### config.mk
export PLATFORM = asap7
export DESIGN_NAME = alu_arbiter
export DESIGN_NICKNAME = d
export VERILOG_FILES = /design/src/rtl/alu_pkg.sv /design/src/rtl/ALU.sv /design/src/rtl/rr_arb2.sv /design/src/rtl/alu_arbiter.sv
export SDC_FILE = /design/constraint.sdc
export NUM_CORES = 1
export LEC_CHECK = 0
export BUFFER_PORTS_ARGS = -buffer_cell BUFx4_ASAP7_75t_R
export CAP_MARGIN = 10
export CORE_ASPECT_RATIO = 0.7
export CORE_MARGIN = 1.5
export CORE_UTILIZATION = 48
export CORNER = WC
export DETAILED_ROUTE_END_ITERATION = 8
export PLACE_DENSITY = 0.73
export SLEW_MARGIN = 20
export SYNTH_ARGS = -nofsm -noshare
export SYNTH_HDL_FRONTEND = slang
export SYNTH_SLANG_ARGS = --single-unit
### constraint.sdc
# times in ps, capacitances in fF
create_clock -name clk -period 1025 [get_ports clk]
set_input_delay 0 -clock clk [delete_from_list [all_inputs] [get_ports clk]]
set_output_delay 0 -clock clk [all_outputs]
set_load 2 [all_outputs]
### src/rtl/alu_pkg.sv
`default_nettype none
// ============================================================================
// Module      : alu_pkg
// Description : Shared widths, ALU opcodes and arbiter state encoding.
// Revision    : 1.0
// ============================================================================
package alu_pkg;

    localparam int WIDTH = 64;
    localparam int OPW   = 4;

    localparam logic [OPW-1:0] OP_ADD = 4'd0;
    localparam logic [OPW-1:0] OP_SUB = 4'd1;
    localparam logic [OPW-1:0] OP_AND = 4'd2;
    localparam logic [OPW-1:0] OP_OR  = 4'd3;
    localparam logic [OPW-1:0] OP_XOR = 4'd4;

    typedef enum logic [1:0] {
        IDLE = 2'd0,
        EXEC = 2'd1,
        RESP = 2'd2
    } arb_state_t;

endpackage
`default_nettype wire

### src/rtl/ALU.sv
`default_nettype none
// ============================================================================
// Module      : ALU
// Description : Shared combinational ALU; undefined opcodes yield zero.
// Revision    : 1.0
// ============================================================================
module ALU #(
    parameter int WIDTH = 64,
    parameter int OPW   = 4
) (
    input  logic [WIDTH-1:0] A,
    input  logic [WIDTH-1:0] B,
    input  logic [OPW-1:0]   op,
    output logic [WIDTH-1:0] F,
    output logic             Z
);
    import alu_pkg::*;

    always_comb begin
        F = '0;
        case (op)
            OP_ADD:  F = A + B;
            OP_SUB:  F = A - B;
            OP_AND:  F = A & B;
            OP_OR:   F = A | B;
            OP_XOR:  F = A ^ B;
            default: F = '0;
        endcase
    end

    assign Z = (F == '0);

endmodule
`default_nettype wire

### src/rtl/rr_arb2.sv
`default_nettype none
// ============================================================================
// Module      : rr_arb2
// Description : Combinational two-way round-robin grant; a lone valid always wins.
// Revision    : 1.0
// ============================================================================
module rr_arb2 (
    input  logic v0,
    input  logic v1,
    input  logic last,
    output logic g0,
    output logic g1
);
    // On a tie the requester that did not win last time is favoured.
    assign g0 = v0 & (~v1 | last);
    assign g1 = v1 & (~v0 | ~last);

endmodule
`default_nettype wire

### src/rtl/alu_arbiter.sv
`default_nettype none
// ============================================================================
// Module      : alu_arbiter
// Description : Round-robin sequencer sharing one ALU between two requesters.
// Revision    : 1.0
// ============================================================================
module alu_arbiter #(
    parameter int WIDTH = alu_pkg::WIDTH,
    parameter int OPW   = alu_pkg::OPW
) (
    input  logic             clk,
    input  logic             reset,
    input  logic             req0_valid,
    output logic             req0_ready,
    input  logic [WIDTH-1:0] req0_a,
    input  logic [WIDTH-1:0] req0_b,
    input  logic [OPW-1:0]   req0_op,
    input  logic             req1_valid,
    output logic             req1_ready,
    input  logic [WIDTH-1:0] req1_a,
    input  logic [WIDTH-1:0] req1_b,
    input  logic [OPW-1:0]   req1_op,
    output logic             rsp_valid,
    input  logic             rsp_ready,
    output logic             rsp_id,
    output logic [WIDTH-1:0] rsp_f,
    output logic             rsp_z
);
    import alu_pkg::*;

    arb_state_t       r_state;
    arb_state_t       w_state_nxt;
    logic             r_last;
    logic [WIDTH-1:0] r_a;
    logic [WIDTH-1:0] r_b;
    logic [OPW-1:0]   r_op;
    logic             r_id;
    logic             r_rsp_valid;
    logic             r_rsp_id;
    logic [WIDTH-1:0] r_rsp_f;
    logic             r_rsp_z;
    logic             w_g0;
    logic             w_g1;
    logic             w_idle;
    logic [WIDTH-1:0] w_f;
    logic             w_z;

    rr_arb2 u_rr (
        .v0   (req0_valid),
        .v1   (req1_valid),
        .last (r_last),
        .g0   (w_g0),
        .g1   (w_g1)
    );

    // The ALU only ever sees the captured operands, never live requester inputs.
    ALU #(
        .WIDTH (WIDTH),
        .OPW   (OPW)
    ) u_alu (
        .A  (r_a),
        .B  (r_b),
        .op (r_op),
        .F  (w_f),
        .Z  (w_z)
    );

    assign w_idle     = (r_state == IDLE) && !reset;
    assign req0_ready = w_idle & w_g0;
    assign req1_ready = w_idle & w_g1;

    always_comb begin
        w_state_nxt = r_state;
        case (r_state)
            IDLE:    if (w_g0 | w_g1) w_state_nxt = EXEC;
            EXEC:    w_state_nxt = RESP;
            RESP:    if (rsp_ready) w_state_nxt = IDLE;
            default: w_state_nxt = IDLE;
        endcase
    end

    always_ff @(posedge clk) begin
        if (reset) begin
            r_state     <= IDLE;
            r_last      <= 1'b1;
            r_a         <= '0;
            r_b         <= '0;
            r_op        <= '0;
            r_id        <= 1'b0;
            r_rsp_valid <= 1'b0;
            r_rsp_id    <= 1'b0;
            r_rsp_f     <= '0;
            r_rsp_z     <= 1'b0;
        end else begin
            r_state <= w_state_nxt;
            case (r_state)
                IDLE: begin
                    if (w_g0 | w_g1) begin
                        r_a    <= w_g1 ? req1_a  : req0_a;
                        r_b    <= w_g1 ? req1_b  : req0_b;
                        r_op   <= w_g1 ? req1_op : req0_op;
                        r_id   <= w_g1;
                        r_last <= w_g1;
                    end
                end
                EXEC: begin
                    r_rsp_f     <= w_f;
                    r_rsp_z     <= w_z;
                    r_rsp_id    <= r_id;
                    r_rsp_valid <= 1'b1;
                end
                RESP: begin
                    if (rsp_ready) r_rsp_valid <= 1'b0;
                end
                default: ;
            endcase
        end
    end

    assign rsp_valid = r_rsp_valid;
    assign rsp_id    = r_rsp_id;
    assign rsp_f     = r_rsp_f;
    assign rsp_z     = r_rsp_z;

endmodule
`default_nettype wire

Word-level counts from Yosys, hierarchy flattened
Index checks and enable logic that the tools add are counted. Widths: inputs -> output; s select.

Register bits: 203. Bits in latches: 0. RAM bits: 0. Memory bits (read-only): 0. Input port bits: 269. Output and inout port bits: 69. Word-level logic and storage cells: 51. Memories: 0.

Add/sub/neg operators: 2. Multipliers: 0. Divide/modulo/power cells: 0. Order comparisons: 0. Eq/ne operators: 8. Shifts and indexed selects: 0. Muxes and demuxes: 9. Bitwise gates (word level): 13. Reductions and logical operators: 9.

Operators with widths (number): $pmux 64 s5 (1); $mux 64 (2); $add 64x64->64 (1); $and 64x64->64 (1); $logic_not 64->1 (1); $or 64x64->64 (1); $sub 64x64->64 (1); $xor 64x64->64 (1); $eq 4x2->1 const B (2); $pmux 2 s3 (1); $reduce_and 2->1 (3); $and 1x1->1 (4); $eq 4x1->1 const B (1); $eq 4x3->1 const B (1); $logic_not 4->1 (1); $mux 2 (2); $mux 4 (1); $not 1->1 (3); $or 1x1->1 (3); $eq 2x1->1 const B (1); $eq 2x2->1 const B (1); $logic_not 2->1 (1); $ne 2x1->1 const B (1); $ne 2x2->1 const B (1); 5 further kinds (5).

Logic depth before layout (Yosys ltp)
Gate-level depths: netlist of the first run.

Depth after elaboration: 6. Gate-level depth with buffers: 23. Depth with buffers taken out: 19.

By module
A second synthesis of the first run with hierarchy kept.

Cell total of the unflattened synthesis: 3051. Area total of the unflattened synthesis: 342.645 sq um.

By module, submodules not included: ALU (instances 1, cells each 1798, area each 190.619 sq um, sequential area each 0.000 sq um); alu_arbiter (instances 1, cells each 1250, area each 151.749 sq um, sequential area each 59.195 sq um); rr_arb2 (instances 1, cells each 3, area each 0.277 sq um, sequential area each 0.000 sq um).

Least setup slack after synthesis of the first run
Ideal clock, no wire load.

Path kind: register to register. Start point: reg r_op[1]. End point: reg r_rsp_z, in the netlist rsp_z. Library setup time: 27.3 ps. Arrival time: 1058.3 ps. Required time: 997.7 ps. Path slack: -60.7 ps. Stages on the path, launching flop included: 23. Path buffers: 4. Period minus slack after synthesis: 1085.7 ps. Cell sequence: DFFHQNx1 > BUFx4f > AND3x1 > BUFx3 > BUFx6f > AO21x1 > XNOR2x2 > FAx1 > OA211x2 > OAI21x1 > AOI211x1 > OA211x2 > OR4x1 > AO21x1 > AO222x2 > XNOR2x2 > OA21x2 > AND5x1 > AND4x1 > AND5x1 > AND5x1 > AO32x1 > BUFx3.

Cells in the longest elaborated chain, start to end: 3. Elaborated cells between the ends (all ways): 7. Those cells by class: 4 x eq/ne; 1 x mux; 2 x reduce/logical.

RTL lines: from (decl) (RTL line alu_arbiter.sv:36) `logic [OPW-1:0] r_op;`; from (signal assigned) (RTL line alu_arbiter.sv:101) `r_op <= w_g1 ? req1_op : req0_op;`; $eq 4x3->1 (tied with other cells) (RTL line ALU.sv:21) `case (op)`; $pmux 64 s5 * (RTL line ALU.sv:21); $logic_not 64->1 * (RTL line ALU.sv:31) `assign Z = (F == '0);`; to (signal assigned) (RTL line alu_arbiter.sv:108) `r_rsp_z <= w_z;`; to (decl) (RTL line alu_arbiter.sv:41) `logic r_rsp_z;`.

Mark *: on every way between the ends. The rest lies on a longest branch, timed or not. A chain may end at the register's enable or synchronous reset.

Worst setup path after layout of the first run
Start point: reg r_b[3]. End point: reg r_rsp_z, in the netlist rsp_z.

Cells in the longest elaborated chain, start to end: 3. Elaborated cells between the ends (all ways): 7. Those cells by class: 2 x add/sub; 1 x mux; 3 x bitwise; 1 x reduce/logical.

RTL lines: from (decl) (RTL line alu_arbiter.sv:35) `logic [WIDTH-1:0] r_b;`; from (signal assigned) (RTL line alu_arbiter.sv:100) `r_b <= w_g1 ? req1_b : req0_b;`; $sub 64x64->64 (tied with other cells) (RTL line ALU.sv:23) `OP_SUB: F = A - B;`; $pmux 64 s5 * (RTL line ALU.sv:21); $logic_not 64->1 * (RTL line ALU.sv:31).

Marks and branches as above.

==> results of run 1 <==
==> worst paths after layout <==
check / endpoint / slack, ps / depth (start not counted)
max: rsp_z / -25 / 19
min: rsp_f[37] / 0.3 / 3
max reg2reg: rsp_z / -25 / 19
min reg2reg: rsp_f[34] / 86 / 1
==> cells in the mapped netlist (all sizes together), types with 8 or more instances <==
cell	instances	share of area, %
NAND2	144	3.7
OR3	62	1.6
AND2	275	7.0
AO32	24	0.81
NAND3	34	1.6
AO31	12	0.81
BUF	327	7.1
OA21	258	7.6
AND3	96	2.4
AO22	62	2.4
AND5	47	1.7
MAJ	38	1.4
NOR3	19	0.88
AOI21	75	2.5
DFFHQN	203	17
NOR2	96	2.4
XOR2	36	1.7
AO221	30	1.3
OR4	62	1.8
AO21	403	10
OAI21	87	2.9
AOI211	35	1.8
AOI221	8	0.47
INV	200	2.5
XNOR2	128	6.0
OA211	115	3.9
OR2	36	0.91
AND4	111	3.3
==> tightest hold or removal path, stage by stage <==
cell and delay (ps):
BUFx2 20, BUFx4 86, AOI211x1 35
==> what timing repair did <==
action / CTS / global route
cloned: 1 / 0
pin swaps: 7 / 5
endpoints found under the hold margin: 149 / 0
setup buffers: 12 / 1
resized for setup: 14 / 1
endpoints found under the setup margin: 1 / 1
hold buffers: 423 / 0
==> sequential cells by signal (all words and copies together) (netlist names) <==
signal,count
rsp_f,64
rsp_valid,1
r_last,1
r_id,1
r_a,64
rsp_id,1
rsp_z,1
r_state,2
r_op,4
r_b,64
==> metal layers <==
| layer | wire length (um) | share of wire (%) | GRT usage [%] |
|---|---|---|---|
| M7 | 0 | 0 | 0 |
| M6 | 30 | 0.25 | 0.191 |
| M5 | 316 | 2.7 | 2.06 |
| M4 | 2730 | 23 | 10.8 |
| M3 | 4610 | 39 | 24.9 |
| M2 | 4210 | 35 | 37.6 |
==> stage by stage <==
stage	util [%]	setup TNS, ps	setup slack (ps)
6_report	59.3	-25.0	-25.0
2_1_floorplan	-	-25.2	-25.2
3_3_place_gp	53.9	-6.38	-6.38
5_1_grt	59.3	-34.3	-34.3
3_5_place_dp	53.9	-12.4	-12.4
4_1_cts	59.1	-4.43	-4.43
==> logic make-up (layout without fill, tap and decap cells) <==
group	after synthesis	after routing	synth area share (%)
compound gates	1142	1142	36.5
simple gates	988	989	27.5
buf+inv	527	1265	9.66
flops	203	203	17.2
xor+xnor	164	164	7.64
fa+ha+maj	39	39	1.50
==> layout make-up <==
cell class                 count  area [sq um]
clock inverter                 4         0.437
inverter                     200          8.85
clock buffer                  17          4.02
timing repair buffer        1044          88.6
tap                          206          6.01
multi-input combinational   2334           253
sequential                   203          59.2
fill                        3667           289
==> power groups by stage <==
stage          Clock (mW)  Sequential (mW)  Combinational [mW]
2_1_floorplan           0            0.250               0.595
4_1_cts             0.135            0.259               0.769
3_5_place_dp            0            0.265               0.735
6_report            0.135            0.260               0.786
3_3_place_gp            0            0.264               0.727
5_1_grt             0.141            0.262               0.809
==> run metrics, run 1 <==
synthesis-stage register bit count=203; DR pass1 iterations=5; dpl hpwl=approximately 9.2 mm; CP cell instances=BUFx6f -> AND4x2 -> BUFx2 -> NAND2x1 -> BUFx2 -> AND4x1 -> OR4x1 -> AO21x1 -> AOI211x1 -> OA211x2 -> NOR2x1 -> OAI21x1 -> OR4x1 -> AND5x1 -> AND4x1 -> AND4x1 -> AND5x1 -> AND5x1 -> AO32x1; Slew Limit Fails=0; Tightest Pin Transition=roughly 260 ps; via count of the first global-routing pass=~30000; CP Capture Type=flip-flop; crit path kind=reg2reg; die width=35.0 um; CTS tree=built; Synthesis Warnings=1; max-slew headroom at the worst pin=between 10% and 20%; Tot Pwr=between 1 and 1.5 mW; Routed WL per cell=about 3 um; sw power=0.490 mW; Power Dens Cells=2810 nW/um^2; largest net degree at the start of global routing=approximately 140; Reg power frac=a little over a fifth; Critical Path RT=between 1000 and 1500 ps; Gate power share=between 60 and 70%; Post-Syn Area=around 350 sq um; DR vias/cell=between 8 and 9; H-tree depth=1; core area=between 700 and 800 sq um; drc violations=0; Placed Area=approximately 380 sq um; CP top delay family=simple AND/OR/NAND/NOR gates; Inst Count DP=3548; CTS Sinks=203; final instance area=~420 sq um; commonest non-fill, non-tap cell in the layout=BUFx2; Setup crit start=r_b[3]; Crit path largest cell delay=around 91 ps; sequential share of the synthesized area=~17%; clock power share=a little under an eighth; Cells after Synth=a little over 3000; CTS buffer count=13; LEAKAGE=5360 nW; f_max=approximately 950 MHz; status=finished with violations; RR Startpoint=r_b[3]; number of inserted diodes=0; part of the cycle the worst path needs=102%; synthesized net count=approximately 3300; Via Count=between 30000 and 40000; Final Hold Vio Count=0; first-pass GRT wire length=about 17 mm; setup ws final=-25.0 ps; Hold Path Class=in2reg; FP Rows=slightly above 80; CP Launch Type=flip-flop; commonest cells after routing, fill and taps aside=BUFx2, AO21x1, BUFx4; min cycle time layout=about 1100 ps; failing checks=setup timing; final setup vio count=1; CP max-delay cell=DFFHQNx1; RSZ-0062 raised after global routing=yes; Min Hold Slack=0.309 ps; average size of a mapped cell=between 0.1 and 0.15 sq um; initial DRC count=just over 900; worst skew pair latency=between 100 and 150 ps; crit path DAT=approximately 1100 ps; Post-layout nets=just over 4000; ratio of cells with drive above 1 in the final layout=52.6%; Critical Path Fanout Max=12; VDD IR-drop max=1.71 mV; Routability Congestion=0.694; CTS Buffer Depth=3; top_reg_cell synth=DFFHQNx1; die area=about 890 sq um; HP Start=reset; internal power=0.687 mW; gr usage total=around 15%; Starting Density=48.7%; Post-Route Skew=around 16 ps; Layout area overhead=21.8%; Max-Cap Viols=0; final WL=~12 mm; count of distinct cell types in the synthesized netlist=48; final std cells w/o fill=4008; Chip Height=25.4 um; CP Buf/Inv Count=3; PortBufs=337; Root Driver=BUFx8; Overflow after GRT=0; # IOs=approximately 340; Antenna Nets Post-Route=0; Post-synth ARST share=0%; Sw Ratio=about two fifths; Worst-path clk slew=approximately 27 ps
No activity file was read; power rests on OpenSTA's default activity.
==> inputs of run 2 (changes only) <==
--- a/config.mk
+++ b/config.mk
@@ -16,4 +16,7 @@
 export SLEW_MARGIN = 20
 export SYNTH_ARGS = -nofsm -noshare
 export SYNTH_HDL_FRONTEND = slang
+export SYNTH_HIERARCHICAL = 1
+export SYNTH_MINIMUM_KEEP_SIZE = 0
 export SYNTH_SLANG_ARGS = --single-unit
+export TNS_END_PERCENT = 10
==> run 2 against run 1 <==
- the flow still finishes with violations (setup timing)
- utilization increased by 5.4 points
- non-clock buffer count increased by 519
- sequential cell count did not move
- area after synthesis shrank 0.70%
- sequential power fell by 8%
- synthesized cell count decreased by 0.39%
- highest routed layer unchanged
==> run metrics, run 2 <==
status=finished with violations; failing checks=setup timing; LEAKAGE=a little under 6000 nW; Antenna Nets Post-Route=0; FP Rows=between 80 and 90; Root Driver=BUFx8; CTS Buffer Depth=3; min cycle time layout=between 1000 and 1500 ps; Synthesis Warnings=34; CP Launch Type=flip-flop; highest metal used=M6; RSZ-0062 raised after global routing=yes; sequential share of the synthesized area=between 15 and 20%; Inst Count DP=roughly 3800; M2 WL=between 4 and 5 mm; f_max=a little over 900 MHz; largest net degree at the start of global routing=111; CP Capture Type=flip-flop; Synth top area share=between 15 and 20%; setup ws final=-70.6 ps; DR pass1 iterations=4; Post-Syn Area=roughly 340 sq um; synthesized net count=3321; part of the cycle the worst path needs=107%; # IOs=338; number of inserted diodes=0; Routed WL per cell=2.65 um; first-pass GRT wire length=about 18 mm; core area=roughly 700 sq um; gr usage total=approximately 15%; top_reg_cell synth=DFFHQNx1; average size of a mapped cell=0.112 sq um; synthesis-stage register bit count=203; max-slew headroom at the worst pin=28.0%; Critical Path RT=1119 ps; pre-CTS WS=-69.2 ps; initial DRC count=969; Cells after Synth=just over 3000; cell with the most instances after synthesis=INVx1; Power Dens Cells=between 2000 and 3000 nW/um^2; Chip Height=25.4 um; Routability Congestion=around 0.67; ratio of cells with drive above 1 in the final layout=about 56%; crit path DAT=~1200 ps; Starting Density=about half; Post-synth ARST share=0%; Critical Path Fanout Max=5; Via Count=~35000; Layout area overhead=33.2%; CTS buffer count=13; crit path kind=reg2reg; drc violations=0; count of distinct cell types in the synthesized netlist=49; die width=between 30 and 40 um; M3 WL=~5.0 mm; Post-synth top cells=INVx1, BUFx2, OA211x2, DFFHQNx1, AO21x1; Worst-path clk slew=approximately 25 ps; H-tree depth=1; PortBufs=between 300 and 400; Slew Limit Fails=0; post-synth top area cell=DFFHQNx1; Max-Cap Viols=0; commonest non-fill, non-tap cell in the layout=BUFx2; commonest cells after routing, fill and taps aside=BUFx2, INVx1, BUFx4; Hold Path Class=in2reg; final setup vio count=3; CTS tree=built; dpl hpwl=8.81 mm; final std cells w/o fill=between 4000 and 5000; Post-Route Skew=between 15 and 20 ps; Area contributors post-synth=DFFHQNx1, OA211x2, AOI211x1; Final Hold Vio Count=0; Overflow after GRT=0; final WL=~12 mm; worst skew pair latency=about 130 ps; die area=886 sq um; DR vias/cell=about 8; Tightest Pin Transition=around 230 ps; CTS Sinks=between 200 and 250; Post-layout nets=around 4600; via count of the first global-routing pass=approximately 32000; M4 Wirelength=around 2.5 mm; VDD IR-drop max=about 1.5 mV
run 2: changes by cell type in the layout (fill, tap and decap cells not counted), sizes merged, moves of 44 or more:
cell | previous run | this run
BUF | 1061 | 1581
INV | 204 | 458
AO21 | 403 | 197
OA21 | 258 | 83
AND2 | 275 | 136
OA211 | 115 | 253
AOI211 | 35 | 149
OR3 | 62 | 145
XNOR2 | 128 | 67
AO22 | 62 | 9
NAND2 | 144 | 194
AND4 | 112 | 68
run 2: worst max-delay path, cell delays in order (launching register included):
cell	delay [ps]
DFFHQNx1	82
INVx1	21
OR4x1	78
BUFx3	42
OR4x1	58
OA211x2	67
XOR2x2	56
AND4x1	55
OA211x2	47
OR4x1	51
BUFx2	46
OR4x1	26
AND5x1	62
AND5x1	61
AND4x1	45
AND4x1	50
AND4x1	45
AND5x1	57
AND4x2	51
OR3x1	24
OA211x2	38
run 2: power by group:
part | switching [mW] | internal, mW | leakage, nW | total (mW)
combinational | 0.433 | 0.459 | 5250 | 0.897
clock | 0.0689 | 0.0785 | 110 | 0.147
sequential | 0.0156 | 0.224 | 566 | 0.240
total | 0.517 | 0.762 | 5930 | 1.28
run 2: what timing repair did:
item / 4_1_cts / 5_1_grt
endpoints found under the hold margin: 136 / 0
pin swaps: 2 / 9
gates cloned: 0 / 0
setup buffers: 0 / 1
setup endpoints to repair: 2 / 14
hold buffers: 680 / 0
run 2: final timing paths:
check / slack [ps] / from / to / cells after the start
max: -71 / r_b[8] / rsp_z / 20
min: 3 / req1_a[26] / r_a[26] / 6
max reg2reg: -71 / r_b[8] / rsp_z / 20
min reg2reg: 99 / rsp_id / rsp_id / 2
run 2: cells by family after synthesis:
kind of cell	after synthesis	synth area share (%)
fa+ha+maj	46	1.78
simple gates	922	25.1
compound gates	957	36.2
buf+inv	789	13.4
xor+xnor	134	6.28
flops	203	17.3
run 2: layout make-up:
| class | count | area [sq um] |
|---|---|---|
| clock buffer | 18 | 4.77 |
| clock inverter | 3 | 0.816 |
| fill | 3340 | 250 |
| inverter | 457 | 20.1 |
| multi-input combinational | 2059 | 238 |
| sequential | 203 | 59.2 |
| tap | 206 | 6.01 |
| timing repair buffer | 1563 | 128 |
run 2: metrics by stage:
step / area (sq um) / hold slack [ps] / utilization (%) / power (mW) / TNS (ps)
after floorplan: 343 / 39.8 / - / 0.848 / -701
after global placement: 400 / 80.2 / 56.6 / 1.05 / -57.5
after detailed placement: 400 / 80.6 / 56.6 / 1.06 / -69.2
after CTS: 455 / 0.205 / 64.4 / 1.26 / -63.5
after global routing: 457 / 1.86 / 64.6 / 1.32 / -183
final: 457 / 2.78 / 64.6 / 1.28 / -73.6
run 2: metal layers:
layer,vias to the layer above,GRT usage (%)
M6,0,0.268
M2,18500,36.3
M1,13200,-
M4,347,9.10
M3,3355,27.4
M5,20,2.90
M7,-,0
